[src/rtl/gate_stimulus_seq.sv]
// Gate stimulus sequencer: sweeps all eight 3-bit input patterns into a gate
// under test, captures its two outputs once per pattern and counts the ones.
module gate_stimulus_seq #(
  parameter int unsigned HOLD   = 4,
  parameter int unsigned SETTLE = 2,
  parameter int unsigned GRAY   = 0
) (
  input  logic       clk,
  input  logic       rst,
  input  logic       start,
  input  logic       abort,
  input  logic       y1_in,
  input  logic       y0_in,
  output logic       aa,
  output logic       bb,
  output logic       cc,
  output logic       busy,
  output logic       done,
  output logic       sample_valid,
  output logic [4:0] sample_vec,
  output logic [3:0] y1_count,
  output logic [3:0] y0_count
);

  localparam int unsigned HW      = 4;
  localparam int unsigned IW      = 3;
  localparam int unsigned CW      = 4;
  localparam int unsigned CNT_MAX = 8;

  typedef enum logic [1:0] {
    S_IDLE = 2'd0,
    S_RUN  = 2'd1,
    S_DONE = 2'd2
  } state_t;

  state_t          state_q;
  logic [IW-1:0]   idx_q;
  logic [HW-1:0]   hold_q;
  logic [IW-1:0]   pat_q;
  logic            busy_q;
  logic            done_q;
  logic            sv_q;
  logic [4:0]      svec_q;
  logic [CW-1:0]   y1c_q;
  logic [CW-1:0]   y0c_q;

  logic            capture_c;
  logic            hold_last_c;
  logic            idx_last_c;
  logic [IW-1:0]   idx_d;
  logic [CW-1:0]   y1c_d;
  logic [CW-1:0]   y0c_d;

  // Map a sweep index onto the driven pattern (binary or reflected Gray).
  function automatic logic [IW-1:0] pattern_of(input logic [IW-1:0] i);
    if (GRAY != 0) begin
      return i ^ (i >> 1);
    end
    return i;
  endfunction

  // Hold-counter decode, next index and saturating response counters.
  always_comb begin
    capture_c   = (hold_q == HW'(SETTLE - 1));
    hold_last_c = (hold_q == HW'(HOLD - 1));
    idx_last_c  = (idx_q == IW'(7));
    idx_d       = IW'(idx_q + IW'(1));
    y1c_d       = y1c_q;
    y0c_d       = y0c_q;
    if (y1_in && (y1c_q < CW'(CNT_MAX))) begin
      y1c_d = CW'(y1c_q + CW'(1));
    end
    if (y0_in && (y0c_q < CW'(CNT_MAX))) begin
      y0c_d = CW'(y0c_q + CW'(1));
    end
  end

  // Sweep FSM with all outputs registered; reset outranks start and abort.
  always_ff @(posedge clk) begin
    if (rst) begin
      state_q <= S_IDLE;
      idx_q   <= '0;
      hold_q  <= '0;
      pat_q   <= '0;
      busy_q  <= 1'b0;
      done_q  <= 1'b0;
      sv_q    <= 1'b0;
      svec_q  <= '0;
      y1c_q   <= '0;
      y0c_q   <= '0;
    end else begin
      done_q <= 1'b0;
      sv_q   <= 1'b0;
      case (state_q)
        S_IDLE: begin
          // abort wins over a simultaneous start
          if (start && !abort) begin
            state_q <= S_RUN;
            idx_q   <= '0;
            hold_q  <= '0;
            pat_q   <= pattern_of(IW'(0));
            busy_q  <= 1'b1;
            y1c_q   <= '0;
            y0c_q   <= '0;
          end
        end
        S_RUN: begin
          if (abort) begin
            // leave counters and last sample untouched
            state_q <= S_IDLE;
            idx_q   <= '0;
            hold_q  <= '0;
            pat_q   <= '0;
            busy_q  <= 1'b0;
          end else begin
            if (capture_c) begin
              svec_q <= {pat_q, y1_in, y0_in};
              sv_q   <= 1'b1;
              y1c_q  <= y1c_d;
              y0c_q  <= y0c_d;
            end
            if (hold_last_c) begin
              hold_q <= '0;
              if (idx_last_c) begin
                state_q <= S_DONE;
                idx_q   <= '0;
                pat_q   <= '0;
                busy_q  <= 1'b0;
                done_q  <= 1'b1;
              end else begin
                idx_q <= idx_d;
                pat_q <= pattern_of(idx_d);
              end
            end else begin
              hold_q <= HW'(hold_q + HW'(1));
            end
          end
        end
        S_DONE: begin
          state_q <= S_IDLE;
        end
        default: begin
          state_q <= S_IDLE;
          pat_q   <= '0;
          busy_q  <= 1'b0;
        end
      endcase
    end
  end

  assign aa           = pat_q[2];
  assign bb           = pat_q[1];
  assign cc           = pat_q[0];
  assign busy         = busy_q;
  assign done         = done_q;
  assign sample_valid = sv_q;
  assign sample_vec   = svec_q;
  assign y1_count     = y1c_q;
  assign y0_count     = y0c_q;

endmodule

[config.mk]
export PLATFORM = ihp-sg13g2
export DESIGN_NAME = gate_stimulus_seq
export DESIGN_NICKNAME = d
export VERILOG_FILES = /design/src/rtl/gate_stimulus_seq.sv
export SDC_FILE = /design/constraint.sdc
export NUM_CORES = 1
export LEC_CHECK = 0
export BUFFER_PORTS_ARGS = -buffer_cell sg13g2_buf_2
export CELL_PAD_IN_SITES_DETAIL_PLACEMENT = 0
export CELL_PAD_IN_SITES_GLOBAL_PLACEMENT = 1
export CORE_MARGIN = 20
export CORE_UTILIZATION = 30
export DETAILED_ROUTE_END_ITERATION = 8
export GPL_TIMING_DRIVEN = 0
export PLACE_DENSITY = 0.66
export SLEW_MARGIN = 5
export SYNTH_ARGS = -nofsm -noshare
export SYNTH_HDL_FRONTEND = slang
export SYNTH_SLANG_ARGS = --single-unit
[constraint.sdc]
create_clock -name clk -period 1.3 [get_ports clk]
set_clock_uncertainty 0.2 [all_clocks]
set_input_delay 0.26 -clock clk [delete_from_list [all_inputs] [get_ports clk]]
set_output_delay 0.26 -clock clk [all_outputs]
set_load 0.01 [all_outputs]
# [After elaboration in Yosys (flattened, before gate mapping)]
# Index checks and enable logic that the tools add are counted.
[word_totals] in_bits=6 wordCells=78 out_inout_bits=19 regBits=28
[op_classes] n_mux=30 n_lt_le_gt_ge=2 n_reduce_logical=16 eq_ne=12 bitwise_logic=4 n_addsub=4
[ops] operator="two-way mux 4 bit" count=9
[ops] operator="one-hot mux 4 bit (2 select lines)" count=3
[ops] operator="adder 4 x 1 -> 4 bit, second input constant" count=3
[ops] operator="two-way mux 3 bit" count=4
[ops] operator="AND reduction 3 bit" count=4
[ops] operator="!= test 2 bit, second input constant" count=5
[ops] operator="AND reduction 5 bit" count=2
[ops] operator="one-hot mux 3 bit (3 select lines)" count=1
[ops] operator="less-than comparator 4 bit, second input constant" count=2
[ops] operator="two-way mux 2 bit" count=4
[ops] operator="two-way mux 1 bit" count=6
[ops] operator="!= test 3 bit, second input constant" count=2
[ops] operator="one-hot mux 3 bit (2 select lines)" count=1
[ops] operator="== test 4 x 1 -> 1 bit, second input constant" count=1
[ops] operator="== test 4 x 2 -> 1 bit, second input constant" count=1
[ops] operator="inverter 1 bit" count=4
[ops] operator="one-hot mux 2 bit (2 select lines)" count=1
[ops] operator="AND reduction 4 bit" count=1
[ops] operator="OR reduction 4 bit" count=1
[ops] operator="adder 3 x 1 -> 3 bit, second input constant" count=1
[ops] operator="== test 3 bit, second input constant" count=1
[ops] operator="logical AND 1 bit" count=3
[ops] operator="one-hot mux 1 bit (3 select lines)" count=1
[ops] operator="OR reduction 3 bit" count=1
[ops] operator="other kinds (6)" count=6

# [Logic depth before layout (Yosys ltp)]
[depth] word_depth=6 mapped_depth=6 depth_no_buf=4

# [Worst setup path after synthesis]
# Ideal clock, no wire load.
[synth_path] kind="input to register" from="input rst" to="register idx_q[2]" n_path_buf=1 stages=5 path_slack_ns=0.134 setup_ns=0.129 required_ns=0.971 arrival_ns=0.837 path_cell_list="buf_2 -> inv_2 -> nand3_1 -> or4_1 -> o21ai_1"
[synth_rtl] item="start, declared" line_no="9" text="input logic rst,"
[synth_rtl] item="end signal, assigned" line_no="131" text="idx_q <= idx_d;"
[synth_rtl] item="end, declared" line_no="37" text="logic [IW-1:0] idx_q;"

# [Worst setup path in the final report]
[layout_path] from="register state_q[0]" to="register idx_q[1]"
[layout_between] elab_chain_len=3 elab_cells_between_ends=7 cone_classes="3 x eq/ne; 1 x mux; 3 x reduce/logical"
[layout_lines] item="start, declared" line_no="36" text="state_t state_q;"
[layout_lines] item="start signal, assigned" line_no="81" text="state_q <= S_IDLE;"
[layout_lines] item="start signal, assigned" line_no="98" text="state_q <= S_RUN;"
[layout_lines] item="start signal, assigned" line_no="110" text="state_q <= S_IDLE;"
[layout_lines] item="== test 2 x 1 -> 1 bit / logical NOT 2 bit (equally long branches)" line_no="94" text="case (state_q)"
[layout_lines] item="!= test 3 bit (no line), or another cell as far along"
[layout_lines] item="AND reduction 3 bit (no line)"
# Parallel ways exist; a longest one is shown, timed or not.
# A chain may end at the register's enable or synchronous reset.

==> flow_metrics.tcl <==
set metrics [dict create \
    p_leak_nw 335.5 \
    crit_fanout 8 \
    crit_slowest_cell "o21ai_1" \
    clk_latency_ns 0.19 \
    final_cells 247 \
    worst_ep_arrival_time_ns 1.08 \
    core.rowCount 24 \
    place_hpwl_mm 4.235 \
    synth_top_area_cell "dfrbpq_1" \
    fp.dieW_um 135.4 \
    clkPwrFrac_pct 20.0 \
    fin_ws_ns 0.06977 \
    area_growth_syn_to_layout_pct 24.24 \
    slew_headroom_pct 83.48 \
    cts_buffer_depth 2 \
    io_pins 25 \
    clockRootBuffer "buf_4" \
    initial_core_util_pct 31.69 \
    synth_cell_types 35 \
    endpoint_kind "flop" \
    dp_cells 229 \
    synth_area_leaders "dfrbpq_1 50%, a21oi_1 6.0%, o21ai_1 5.6%, nand2_1 5.3%, nand3_1 3.0%" \
    drt_first_pass_iters 4 \
    synth.most_common_cell "dfrbpq_1" \
    yosys_register_bits 28 \
    cpLargestDelayFamily "compound AO/OA/AOI/OAI gates" \
    clk_pin_slew_ns 0.05 \
    setup_viol 0 \
    drive_above_1_share_pct 20.24 \
    grt_max_degree 9 \
    cts_max_level 2 \
    placed_area_sq_um 3173 \
    pwr-share-comb_pct 5.9 \
    rsz0062_at_grt "no" \
    ir_drop_mv 8.754 \
    vias 1368 \
    hp-class "input pin to flop" \
    cp_num_buf_inv 1 \
    synth_ff_type "dfrbpq_1" \
    core-area_sq_um 8622 \
    dieArea_sq_um 18340 \
    numClockSinks 28 \
    finalSetupTns_ns 0 \
    grt_overflow_total 0 \
    hold_viol 0 \
    synth_commonest_cells "28 x dfrbpq_1, 20 x nand2_1, 18 x a21oi_1" \
    required_ns 1.15 \
    worstSetupStartpointType "flop" \
    power_density_nw_per_um2 467.7 \
    drt_wl_total_mm 5.576 \
    cp_slowest_stage_delay_ns 0.34 \
    antennaDiodeCount 0 \
    fillers 558 \
    drc 0 \
    outcome "finished, final reports clean" \
    dr.first_iter.drc_count 68 \
    slew_viol_final 0 \
    drv_fanout 0 \
    period_needed_ns 1.230 \
    cts_tree "done" \
    worstSetupPathType "flop to flop" \
    num-nets-final 255 \
    wl_per_cell_um 22.57 \
    via_per_inst 5.538 \
    hold-worst-slack_ns 0.05338 \
    ant_nets 0 \
    synth_cells 174 \
    cts_buffers 5 \
    gr-usage-all-layers_pct 4.216 \
    synth_area_sq_um 2732 \
    yosysWarnings 1 \
    maxCapViolCount 0 \
    die_h_um 135.4 \
    seq_area_frac_synth_pct 50.20 \
    synth_top_area_share_pct 50.20 \
    design_area_sq_um 3395 \
    syn_area_per_cell_sq_um 15.70 \
    grt_pass1_vias 1405 \
    gp_congestion 0.4771 \
    tightest_slew_ns 0.4143 \
    grt_first_pass_wirelength_mm 8.496 \
    internal-power_mw 1.347 \
    pwr-share-seq_pct 74.1 \
    port_buffers 23 \
    switching_power_mw 0.2402 \
    fin_crit_sh_pct 94.63 \
    grt_antenna_before_repair 0 \
    worstPathCellList "buf_8 -> o21ai_1 -> nor2_1 -> a221oi_1" \
    tap_cells 0 \
    p_sw_share_pct 15.13 \
    fmax_ghz 0.8129 \
    place_ws_ns -0.3185 \
]
==> registers in the layout, indices dropped and copies added, names as in the netlist <==
signal,cells
busy,1
done,1
hold_q,4
idx_q,3
pat_q,3
sample_valid,1
sample_vec,5
state_q,2
y0_count,4
y1_count,4
==> layout by cell type, fill, tap and decap left out, types with 2 or more instances in the layout <==
cell type	synthesis	layout
buf_2	2	27
buf_4	1	10
nor2b_1	3	3
a21oi_1	18	18
a22oi_1	4	4
o21ai_1	17	17
dfrbpq_1	28	26
buf_1	1	13
nor2_2	2	3
nor4_2	1	2
or2_1	2	2
and2_1	2	2
nand2_1	20	19
or4_1	2	2
nor3_1	9	9
nor2_1	10	9
nand2b_1	6	6
inv_1	11	11
nand3b_1	3	3
nand4_1	7	7
a21o_1	3	3
dfrbpq_2	0	2
tiehi	1	28
nand3_1	9	9
==> per-layer routing <==
metal	track usage [%]	wire length (um)	vias up
Metal5	0	0	-
Metal4	0	29	0
Metal3	7.271	2628	14
Metal2	9.885	2918	599
Metal1	-	-	755
==> tightest hold or removal path, stage by stage <==
cell     delay, ns
buf_2         0.07
nand2_1       0.04
a21oi_1       0.05
==> power groups by stage <==
stage / clock [mW] / sequential, mW / combinational [mW]
floorplan: 0 / 1.19 / 0.0551
global placement: 0 / 1.19 / 0.0841
detailed placement: 0 / 1.19 / 0.0858
CTS: 0.339 / 1.18 / 0.0887
global route: 0.362 / 1.18 / 0.103
finish: 0.318 / 1.18 / 0.0930
==> area by class of cell <==
type / count / area [sq um] / area share (%)
plain buffers: 5 / 63.50 / 1.871
clock buffers: 5 / 72.58 / 2.138
inverters: 12 / 67.13 / 1.978
multi-input cells: 128 / 1241 / 36.56
flip-flops and latches: 28 / 1375 / 40.51
tie cells: 28 / 203.2 / 5.986
repair buffers: 41 / 372.0 / 10.96
==> timing repair <==
action                                  in CTS  in global routing
cloned                                       0                  0
endpoints found under the setup margin      14                 18
hold buffers                                 0                  0
hold endpoints to repair                     0                  0
gates resized for setup                      6                  4
setup buffers                                2                 11
pin swaps                                    3                  7
==> metrics by stage <==
stage / power (mW) / utilization [%]
finish: 1.588 / 39.37
global route: 1.641 / 39.37
CTS: 1.603 / 38.15
detailed placement: 1.279 / 36.81
global placement: 1.277 / 36.38
floorplan: 1.249 / -
==> path summary, 6_finish.rpt <==
check                                   start  slack, ns  cells after the start            end
worst min register to register  sample_vec[0]       0.11                      2  sample_vec[0]
worst min-delay path                    y1_in       0.05                      3  sample_vec[1]
worst max register to register     state_q[0]       0.07                      4       idx_q[1]
worst max-delay path               state_q[0]       0.07                      4       idx_q[1]
==> logic make-up after synthesis <==
group	share of synthesized area, %
compound gates	15.13
other cells	0.2656
buf+inv	4.781
simple gates	28.55
flops	50.20
xor+xnor	1.062
No activity file was read; power rests on OpenSTA's default activity.
